`config.mk`:
```
export PLATFORM = asap7
export DESIGN_NAME = uart_rx
export DESIGN_NICKNAME = d
export VERILOG_FILES = /design/src/rtl/uart_rx.sv
export SDC_FILE = /design/constraint.sdc
export NUM_CORES = 1
export LEC_CHECK = 0
export BUFFER_PORTS_ARGS = -buffer_cell BUFx2_ASAP7_75t_R
export CORE_MARGIN = 1.5
export CORE_UTILIZATION = 40
export CORNER = BC
export DETAILED_ROUTE_END_ITERATION = 10
export GPL_ROUTABILITY_DRIVEN = 0
export PLACE_DENSITY = 0.65
export SYNTH_ARGS = -nofsm -noshare
export SYNTH_HDL_FRONTEND = slang
export SYNTH_SLANG_ARGS = --single-unit
```
`constraint.sdc`:
```
# times in ps, capacitances in fF
create_clock -name clk -period 220 [get_ports clk]
set_clock_uncertainty 5 [all_clocks]
set_input_delay 11 -clock clk [delete_from_list [all_inputs] [get_ports clk]]
set_output_delay 11 -clock clk [all_outputs]
set_load 1 [all_outputs]
```
`src/rtl/uart_rx.sv`:
```
// UART receiver: 2-FF input synchroniser, 3-sample majority vote per bit,
// 8 data bits LSB first, optional parity, 1-cycle rdsig strobe per frame.
module uart_rx #(
    parameter int OVERSAMPLE = 16,
    parameter bit PARITY_EN  = 1'b1,
    parameter bit PARITY_ODD = 1'b0
) (
    input  logic       clk,
    input  logic       rst,
    input  logic       rx,
    output logic [7:0] dataout,
    output logic       rdsig,
    output logic       parity_err,
    output logic       frame_err,
    output logic       busy
);

    localparam int CW = $clog2(OVERSAMPLE);
    localparam int M  = OVERSAMPLE / 2;
    localparam logic [CW-1:0] OFS_A    = CW'(M - 1);
    localparam logic [CW-1:0] OFS_B    = CW'(M);
    localparam logic [CW-1:0] OFS_C    = CW'(M + 1);
    localparam logic [CW-1:0] OFS_LAST = CW'(OVERSAMPLE - 1);

    typedef enum logic [2:0] {
        S_IDLE   = 3'd0,
        S_START  = 3'd1,
        S_DATA   = 3'd2,
        S_PARITY = 3'd3,
        S_STOP   = 3'd4,
        S_BREAK  = 3'd5
    } state_t;

    function automatic logic maj3(input logic a, input logic b, input logic c);
        return (a & b) | (a & c) | (b & c);
    endfunction

    function automatic logic parity_bad(input logic [7:0] d, input logic p);
        return (^d) ^ p ^ PARITY_ODD;
    endfunction

    state_t      state_q, state_d;
    logic [1:0]  sync_q;
    logic [CW-1:0] cnt_q, cnt_d;
    logic [2:0]  bitcnt_q, bitcnt_d;
    logic        pend_q, pend_d;
    logic [1:0]  smp_q, smp_d;
    logic [7:0]  shift_q, shift_d;
    logic        perr_q, perr_d;
    logic        ferr_q, ferr_d;
    logic [7:0]  dataout_q;
    logic        rdsig_q;
    logic        perr_out_q;
    logic        ferr_out_q;

    logic rx_s;
    logic decide;
    logic bit_v;

    assign rx_s   = sync_q[1];
    assign decide = (cnt_q == OFS_C);
    assign bit_v  = maj3(smp_q[0], smp_q[1], rx_s);

    always_comb begin
        state_d  = state_q;
        cnt_d    = (cnt_q == OFS_LAST) ? '0 : cnt_q + 1'b1;
        bitcnt_d = bitcnt_q;
        pend_d   = 1'b0;
        smp_d    = smp_q;
        shift_d  = shift_q;
        perr_d   = perr_q;
        ferr_d   = ferr_q;

        if (cnt_q == OFS_A) smp_d[0] = rx_s;
        if (cnt_q == OFS_B) smp_d[1] = rx_s;

        case (state_q)
            S_IDLE: begin
                cnt_d = '0;
                if (!rx_s) begin
                    state_d  = S_START;
                    cnt_d    = CW'(1);
                    bitcnt_d = '0;
                    perr_d   = 1'b0;
                end
            end
            S_START: begin
                if (decide) state_d = bit_v ? S_IDLE : S_DATA;
            end
            S_DATA: begin
                if (decide) begin
                    shift_d  = {bit_v, shift_q[7:1]};
                    bitcnt_d = bitcnt_q + 3'd1;
                    if (bitcnt_q == 3'd7) state_d = PARITY_EN ? S_PARITY : S_STOP;
                end
            end
            S_PARITY: begin
                if (decide) begin
                    perr_d  = parity_bad(shift_q, bit_v);
                    state_d = S_STOP;
                end
            end
            S_STOP: begin
                if (decide) begin
                    // Leave the stop bit early so a start edge right after it is caught.
                    pend_d  = 1'b1;
                    ferr_d  = ~bit_v;
                    state_d = bit_v ? S_IDLE : S_BREAK;
                end
            end
            S_BREAK: begin
                cnt_d = '0;
                if (rx_s) state_d = S_IDLE;
            end
            default: begin
                state_d = S_IDLE;
                cnt_d   = '0;
            end
        endcase
    end

    always_ff @(posedge clk or posedge rst) begin
        if (rst) begin
            sync_q     <= 2'b11;
            state_q    <= S_IDLE;
            cnt_q      <= '0;
            bitcnt_q   <= '0;
            pend_q     <= 1'b0;
            rdsig_q    <= 1'b0;
            dataout_q  <= '0;
            perr_out_q <= 1'b0;
            ferr_out_q <= 1'b0;
        end else begin
            sync_q   <= {sync_q[0], rx};
            state_q  <= state_d;
            cnt_q    <= cnt_d;
            bitcnt_q <= bitcnt_d;
            pend_q   <= pend_d;
            rdsig_q  <= pend_q;
            if (pend_q) begin
                dataout_q  <= shift_q;
                perr_out_q <= perr_q;
                ferr_out_q <= ferr_q;
            end
        end
    end

    // Sample/shift storage is only consumed after a full frame, so it carries no reset.
    always_ff @(posedge clk) begin
        smp_q   <= smp_d;
        shift_q <= shift_d;
        perr_q  <= perr_d;
        ferr_q  <= ferr_d;
    end

    assign dataout    = dataout_q;
    assign rdsig      = rdsig_q;
    assign parity_err = perr_out_q;
    assign frame_err  = ferr_out_q;
    assign busy       = (state_q != S_IDLE);

endmodule
```
`asap7_excerpts/config.mk`:
```
# From asap7/config.mk (excerpt)
# A value set with ?= is a default, which the design's own settings replace.
export DONT_USE_CELLS          = *x1p*_ASAP7* *xp*_ASAP7*
export DONT_USE_CELLS          += SDF* ICG*
export IO_PLACER_H             ?= M4
export IO_PLACER_V             ?= M5
export PLACE_DENSITY ?= 0.60
export MIN_ROUTING_LAYER       ?= M2
export MIN_CLK_ROUTING_LAYER   ?= M4
export MAX_ROUTING_LAYER       ?= M7
```
`asap7_excerpts/tech.lef`:
```
# From asap7/lef/asap7_tech_1x_201209.lef (excerpt)
LAYER M2
  TYPE ROUTING ;
  DIRECTION HORIZONTAL ;
  WIDTH 0.018 ;
  PITCH 0.045 0.036 ;
END M2
LAYER M3
  TYPE ROUTING ;
  DIRECTION VERTICAL ;
  PITCH 0.036 ;
  WIDTH 0.018 ;
END M3
LAYER M4
  TYPE ROUTING ;
  DIRECTION HORIZONTAL ;
  PITCH 0.048 ;
  WIDTH 0.024 ;
END M4
LAYER M5
  TYPE ROUTING ;
  DIRECTION VERTICAL ;
  PITCH 0.048 ;
  WIDTH 0.024 ;
END M5
LAYER M6
  TYPE ROUTING ;
  DIRECTION HORIZONTAL ;
  PITCH 0.064 ;
  WIDTH 0.032 ;
END M6
LAYER M7
  TYPE ROUTING ;
  DIRECTION VERTICAL ;
  PITCH 0.064 ;
  WIDTH 0.032 ;
  TYPE ROUTING ;
  DIRECTION VERTICAL ;
END M7
# From asap7/lef/asap7sc7p5t_28_R_1x_220121a.lef (excerpt)
SITE asap7sc7p5t
  CLASS CORE ;
  SIZE 0.054 BY 0.270 ;
END asap7sc7p5t
```
`asap7_excerpts/setRC.tcl`:
```
# From asap7/setRC.tcl (excerpt)
# Resistance in kohm and capacitance in fF, per um of wire. Final timing uses extracted values instead.
set_layer_rc -layer M2 -resistance 4.62311E-02 -capacitance 1.84542E-01
set_layer_rc -layer M3 -resistance 3.63251E-02 -capacitance 1.53955E-01
set_layer_rc -layer M4 -resistance 2.03083E-02 -capacitance 1.89434E-01
set_layer_rc -layer M5 -resistance 1.93005E-02 -capacitance 1.71593E-01
set_layer_rc -layer M6 -resistance 1.18619E-02 -capacitance 1.76146E-01
set_layer_rc -layer M7 -resistance 1.25311E-02 -capacitance 1.47030E-01
set_wire_rc -signal -resistance 3.23151E-02 -capacitance 1.73323E-01
set_wire_rc -clock -resistance 5.13971E-02 -capacitance 1.44549E-01
```
`asap7_excerpts/cells.lib`:
```
/* Excerpt of the cell library that the flow read, with its values unchanged. Cells: for some kinds
   of gate, the type with the most total area after synthesis. It also covers part of the worst
   setup path after synthesis. Some of that path's arcs have their delay table, in full. Units and
   nominal conditions, the same in each file, are given once. Other cells, attributes and tables are
   omitted. */
/* asap7/lib/NLDM/asap7sc7p5t_AO_RVT_FF_nldm_211120.lib.gz */
library (asap7sc7p5t_AO_RVT_FF_nldm_211120) {
  delay_model : table_lookup;
  capacitive_load_unit (1,ff);
  leakage_power_unit : "1pW";
  time_unit : "1ps";
  voltage_unit : "1V";
  input_threshold_pct_fall : 50;
  input_threshold_pct_rise : 50;
  nom_temperature : 0;
  nom_voltage : 0.77;
  output_threshold_pct_fall : 50;
  output_threshold_pct_rise : 50;
  slew_lower_threshold_pct_fall : 10;
  slew_lower_threshold_pct_rise : 10;
  slew_upper_threshold_pct_fall : 90;
  slew_upper_threshold_pct_rise : 90;
  operating_conditions (PVT_0P77V_0C) {
    process : 1;
    temperature : 0;
    voltage : 0.77;
  }
  cell (AO21x1_ASAP7_75t_R) {
    area : 0.08748;
    leakage_power () {
      value : 82.0151;
    }
    pin (Y) {
      direction : output;
      function : "(A1 * A2) + (B)";
    }
    pin (A1) {
      direction : input;
      capacitance : 0.620008;
    }
    pin (A2) {
      direction : input;
      capacitance : 0.634173;
    }
    pin (B) {
      direction : input;
      capacitance : 0.634463;
    }
  }
}
/* asap7/lib/NLDM/asap7sc7p5t_INVBUF_RVT_FF_nldm_220122.lib.gz */
library (asap7sc7p5t_INVBUF_RVT_FF_nldm_211120) {
  cell (INVx1_ASAP7_75t_R) {
    area : 0.04374;
    leakage_power () {
      value : 32.6162;
    }
    pin (Y) {
      direction : output;
      function : "!A";
    }
    pin (A) {
      direction : input;
      capacitance : 0.683716;
    }
  }
}
/* asap7/lib/NLDM/asap7sc7p5t_OA_RVT_FF_nldm_211120.lib.gz */
library (asap7sc7p5t_OA_RVT_FF_nldm_211120) {
  cell (OA21x2_ASAP7_75t_R) {
    area : 0.10206;
    leakage_power () {
      value : 118.393;
    }
    pin (Y) {
      direction : output;
      function : "(A1 * B) + (A2 * B)";
    }
    pin (A1) {
      direction : input;
      capacitance : 0.618357;
    }
    pin (A2) {
      direction : input;
      capacitance : 0.64849;
    }
    pin (B) {
      direction : input;
      capacitance : 0.636321;
    }
  }
}
/* asap7/lib/NLDM/asap7sc7p5t_SIMPLE_RVT_FF_nldm_211120.lib.gz */
library (asap7sc7p5t_SIMPLE_RVT_FF_nldm_250407) {
  lu_table_template (delay_template_7x7) {
    variable_1 : input_net_transition;
    variable_2 : total_output_net_capacitance;
  }
  cell (AND3x1_ASAP7_75t_R) {
    area : 0.08748;
    pin (Y) {
      direction : output;
      function : "(A * B * C)";
      timing () {
        related_pin : "B";
        timing_sense : positive_unate;
        timing_type : combinational;
        cell_rise (delay_template_7x7) {
          index_1 ("5, 10, 20, 40, 80, 160, 320");
          index_2 ("0.72, 1.44, 2.88, 5.76, 11.52, 23.04, 46.08");
          values ( \
            "16.7725, 19.377, 23.8259, 31.8249, 47.072, 77.2787, 137.556", \
            "17.7186, 20.3156, 24.7689, 32.771, 48.0234, 78.2219, 138.515", \
            "19.5793, 22.1907, 26.653, 34.652, 49.9277, 80.1295, 140.418", \
            "22.2795, 24.9614, 29.5257, 37.6974, 53.023, 83.2383, 143.532", \
            "26.2325, 28.9676, 33.5729, 41.7565, 57.2065, 87.5833, 147.897", \
            "31.7725, 34.6854, 39.4779, 47.7063, 63.1082, 93.4879, 153.993", \
            "39.2848, 42.629, 47.7858, 56.3258, 71.9671, 102.407, 162.912" \
          );
        }
      }
    }
    pin (A) {
      direction : input;
      capacitance : 0.653322;
    }
    pin (B) {
      direction : input;
      capacitance : 0.612447;
    }
    pin (C) {
      direction : input;
      capacitance : 0.645417;
    }
  }
  cell (XNOR2x2_ASAP7_75t_R) {
    area : 0.16038;
    pin (Y) {
      direction : output;
      function : "(A * B) + (!A * !B)";
      timing () {
        related_pin : "B";
        timing_sense : non_unate;
        timing_type : combinational;
        cell_rise (delay_template_7x7) {
          index_1 ("5, 10, 20, 40, 80, 160, 320");
          index_2 ("1.44, 2.88, 5.76, 11.52, 23.04, 46.08, 92.16");
          values ( \
            "20.2804, 22.5535, 26.6155, 34.3538, 49.5949, 79.9903, 140.713", \
            "21.748, 24.0141, 28.081, 35.8203, 51.0566, 81.4498, 142.173", \
            "24.3823, 26.647, 30.717, 38.4573, 53.7024, 84.1071, 144.818", \
            "27.984, 30.251, 34.3231, 42.0639, 57.2969, 87.6904, 148.423", \
            "33.1852, 35.4639, 39.5367, 47.2814, 62.5536, 92.9038, 153.617", \
            "40.6356, 42.9341, 47.0218, 54.7773, 70.0252, 100.459, 161.107", \
            "51.6216, 53.9281, 58.0407, 65.8239, 81.1063, 111.496, 172.279" \
          );
        }
      }
    }
    pin (A) {
      direction : input;
      capacitance : 1.08224;
    }
    pin (B) {
      direction : input;
      capacitance : 1.01434;
    }
  }
}
/* asap7/lib/NLDM/asap7sc7p5t_SEQ_RVT_FF_nldm_220123.lib */
library (asap7sc7p5t_SEQ_RVT_FF_nldm_220123) {
  lu_table_template (delay_template_7x7) {
    variable_1 : input_net_transition;
    variable_2 : total_output_net_capacitance;
  }
  cell (DFFASRHQNx1_ASAP7_75t_R) {
    area : 0.37908;
    leakage_power () {
      value : 190.671;
    }
    pin (QN) {
      direction : output;
      function : "IQN";
      timing () {
        related_pin : "CLK";
        timing_sense : non_unate;
        timing_type : rising_edge;
        cell_fall (delay_template_7x7) {
          index_1 ("5, 10, 20, 40, 80, 160, 320");
          index_2 ("0.72, 1.44, 2.88, 5.76, 11.52, 23.04, 46.08");
          values ( \
            "36.5224, 40.4407, 46.7566, 56.3899, 71.9257, 99.6584, 153.253", \
            "38.0546, 41.9779, 48.2945, 57.9249, 73.4601, 101.169, 154.744", \
            "40.8568, 44.7739, 51.0991, 60.73, 76.2625, 103.966, 157.508", \
            "45.0069, 48.9207, 55.2367, 64.8754, 80.4174, 108.155, 161.747", \
            "50.5199, 54.4289, 60.7485, 70.3828, 85.9414, 113.695, 167.257", \
            "57.7569, 61.6462, 67.9493, 77.5765, 93.1119, 120.851, 174.49", \
            "66.8251, 70.6945, 76.9778, 86.5942, 102.135, 129.85, 183.41" \
          );
        }
      }
    }
    pin (CLK) {
      direction : input;
      capacitance : 0.503152;
    }
    pin (D) {
      direction : input;
      capacitance : 0.623429;
    }
    pin (RESETN) {
      direction : input;
      capacitance : 0.802909;
    }
    pin (SETN) {
      direction : input;
      capacitance : 1.16446;
    }
    ff (IQN,IQNN) {
      clear : "!SETN";
      clocked_on : "CLK";
      next_state : "!D";
      preset : "!RESETN";
    }
  }
}
```
# Cells and area after synthesis, for the excerpt's cell types

Cells by type:

| cell             | number | area (µm²) |
|---|---|---|
| DFFASRHQNx1      | 24     | 9.098 |
| OA21x2           | 23     | 2.347 |
| INVx1            | 31     | 1.356 |
| AO21x1           | 14     | 1.225 |
| XNOR2x2          | 7      | 1.123 |
| AND3x1           | 5      | 0.437 |
| other types (26) | 77     | 10.425 |
| total            | 181    | 26.011 |

# Slew, load and delay along the worst setup path after synthesis

OpenSTA, ideal clock, no wires.

Path type: flip-flop to flip-flop
Clock arrival at the launching flip-flop: 0.0 ps

Arcs:

| cell        | timing arc | edge in and out | input transition (ps) | fanout | load capacitance (fF) | cell delay (ps) |
|---|---|---|---|---|---|---|
| DFFASRHQNx1 | CLK to QN  | rise to fall    | 0.0                   | 6      | 4.89                  | 52.0 |
| INVx2       | A to Y     | fall to rise    | 36.4                  | 2      | 1.28                  | 10.1 |
| AND4x2      | A to Y     | rise to rise    | 11.9                  | 6      | 5.24                  | 33.2 |
| AND3x1      | B to Y     | rise to rise    | 23.9                  | 1      | 1.01                  | 21.2 |
| XNOR2x2     | B to Y     | rise to rise    | 11.1                  | 1      | 0.58                  | 20.7 |
| AND2x2      | B to Y     | rise to rise    | 6.6                   | 1      | 0.62                  | 13.6 |

Data arrival time: 150.6 ps
Data required time: 200.4 ps
Path slack: 49.8 ps

==> qor.yml <==
cts:
  cts_tree: "done"
  cts_made_buffers: 5
  clkLatencyLatePin_ps: 39
  htreeDepth: 2
  clk_pin_slew_worst_paths_ps: 26
  cts-root-buf: "BUFx2"
  clock-sinks: 36
  clockBufferDepth: 2
power:
  pwr_density_cell_nw_per_um2: 33100
  ir_worst_vdd_uv: 8120
  p_leak_nw: 16.2
job:
  drv_cap: 0
synth:
  synth_top_cell_by_area: "DFFASRHQNx1"
  synth.area.top_cells: "DFFASRHQNx1 (35%), DFFHQNx1 (13%), OA21x2 (9.0%)"
  synth_ff_type: "DFFASRHQNx1"
  postSynthAreaPerCell_um2: 0.144
  synth_cell_type_count: 32
  async_flop_share_pct: 66.7
  synth_seq_cells: 36
  syn_area_um2: 26.0
  yosys-top-cells-count: "INVx1 (31), DFFASRHQNx1 (24), OA21x2 (23)"
  ys_seq_area_share_pct: 48.4
  synth_warnings: 1
  synth_top_area_share_pct: 35.0
  syn_inst: 181
  synth_most_common_cell: "INVx1"
die:
  rows: 29
  die_h_um: 11.1
  dieArea_um2: 122
  ios: 15
  initial_utilization_pct: 41.3
  coreArea_um2: 63.0
  die_w_um: 11.1
placement:
  numPortBuffers: 14
  postPlaceCellArea_um2: 29.2
  hpwlAfterDp_um: 280
  dp_cells: 272
final_layout:
  layout-drive-gt1-share_pct: 37.4
  area_delta_synth_final_pct: 17.5
  fin_area_um2: 30.6
  antennaDiodeCount: 0
  fin_util_pct: 48.5
  instances_no_fill: 285
  fill_cells: 334
  layout.nets: 229
critical_path:
  critPathLaunchType: "flop"
  critPathMaxFanout: 15
  worstPathArrival_ps: 216
  cp_data_required_time_ps: 241
  critPathKind: "reg -> reg"
  end_kind: "flop"
status:
  violations: "negative hold slack"
  status: "finished with violations"
timing:
  fmax_mhz: 5130
  finalHoldViolations: 1
  rsz0062_at_grt: "no"
  hold_slack_ps: -0.290
  worst-slew-pin-transition_ps: 109
  tns_ps: 0
  slew_headroom_pct: 65.8
  final_max_slew_viol_count: 0
  min_period_ps: 195
  finalSetupViolations: 0
  final.period_utilization_pct: 88.5
drt:
  vias: 1558
  drc_errors: 0
  ant_nets: 0
  wl_per_cell_um: 1.32
  wl_um: 377
  drtIter0Drc: 37
  first_pass_iters: 3
  vias_per_cell: 5.47
global_route:
  grt.busiest_layer: "M2"
  grt_max_degree: 18
  overflow: 0
  grt_usage_pct: 3.97
  use_m4_pct: 1.70
  m2_usage_pct: 9.39
  grt_util_m3_pct: 7.17
  grt_pass1_vias: 1412
  grt_pass1_wl_um: 633
worst_hold_path:
  hp-class: "in -> async"
## cells by family (layout without fill, tap and decap cells)
group           count (synthesis)  in the layout  synth area share, %
compound gates                 51             51                 20.7
buf+inv                        42             65                 9.08
simple gates                   39             39                 14.2
flops                          36             36                 48.4
xor+xnor                       11             11                 6.89
fa+ha+maj                       1              1                0.504
other cells                     1             24                0.168
## what timing repair did
item	4_1_cts	5_1_grt
hold buffers	5	0
gates resized for setup	0	0
hold endpoints to repair	15	0
setup buffers	0	0
## report_power, final
group	internal [mW]	leakage [nW]	switching, mW	total, mW
Combinational	0.259	11.0	0.201	0.460
Clock	0.103	0.761	0.0822	0.185
Sequential	0.300	4.39	0.0677	0.368
Total	0.661	16.2	0.351	1.01
## final timing paths
kind	start	end	slack, ps	cells after the start
worst min register to register	sync_q[0]$_DFF_PP1_	sync_q[1]$_DFF_PP1_	26	1
max in group asynchronous	rst	dataout[6]$_DFFE_PP0P_	151	4
worst min-delay path	rst	state_q[1]$_DFFE_PP0P_	-0.3	3
min in group clk	rx	sync_q[0]$_DFF_PP1_	10	5
worst max-delay path	cnt_q[0]$_DFF_PP0_	bitcnt_q[1]$_DFFE_PP0P_	25	5
worst max register to register	cnt_q[0]$_DFF_PP0_	bitcnt_q[1]$_DFFE_PP0P_	25	5
## critical path: stages (launching register included)
cell and delay, ps:
DFFASRHQNx1 60, INVx2 11, AND4x2 42, AND3x1 24
XNOR2x2 21, AND2x2 14
## through the flow
step                total power, mW  setup slack (ps)
floorplan                     0.801              49.8
global placement              0.832              34.1
detailed placement            0.835              31.9
CTS                            1.02              28.5
global route                   1.05              23.2
finish                         1.01              25.2
## layer usage
metal | share of wire (%) | up-vias | wire length (um)
M6 | 0 | 0 | 0
M1 | - | 639 | -
M4 | 5.0 | 11 | 19
M7 | 0 | - | 0
M3 | 47 | 41 | 178
M5 | 2.4 | 0 | 9
M2 | 45 | 867 | 169
## layout by cell type, fill, tap and decap left out, types with 2 or more instances in the layout
cell	n
AND2x2	5
DFFHQNx1	12
AOI211x1	2
XNOR2x1	2
OAI21x1	2
OA211x2	2
AND4x1	2
OA21x2	23
XOR2x2	2
INVx2	3
BUFx2	24
OR4x1	2
BUFx3	4
AND3x1	5
XNOR2x2	7
TIEHIx1	24
DFFASRHQNx1	24
NOR2x1	6
INVx1	31
AO21x2	5
BUFx12	2
NAND2x1	14
AO21x1	14
## area by class of cell
cell class / instances / area [um^2] / share of cell area (%)
sequential: 36 / 12.6 / 41.2
multi-input combinational: 102 / 11.0 / 36.0
timing repair buffer: 23 / 1.74 / 5.68
tap: 58 / 1.69 / 5.53
inverter: 34 / 1.53 / 5.01
tie: 24 / 1.05 / 3.44
clock buffer: 8 / 0.948 / 3.10
## state kept, by name (all words and copies together), names as in the netlist
register	count
ferr_q	1
parity_err	1
cnt_q	4
sync_q	2
smp_q	2
perr_q	1
state_q	3
dataout	8
pend_q	1
shift_q	8
bitcnt_q	3
rdsig	1
frame_err	1
Note: power is estimated with default switching activity, not from simulation.
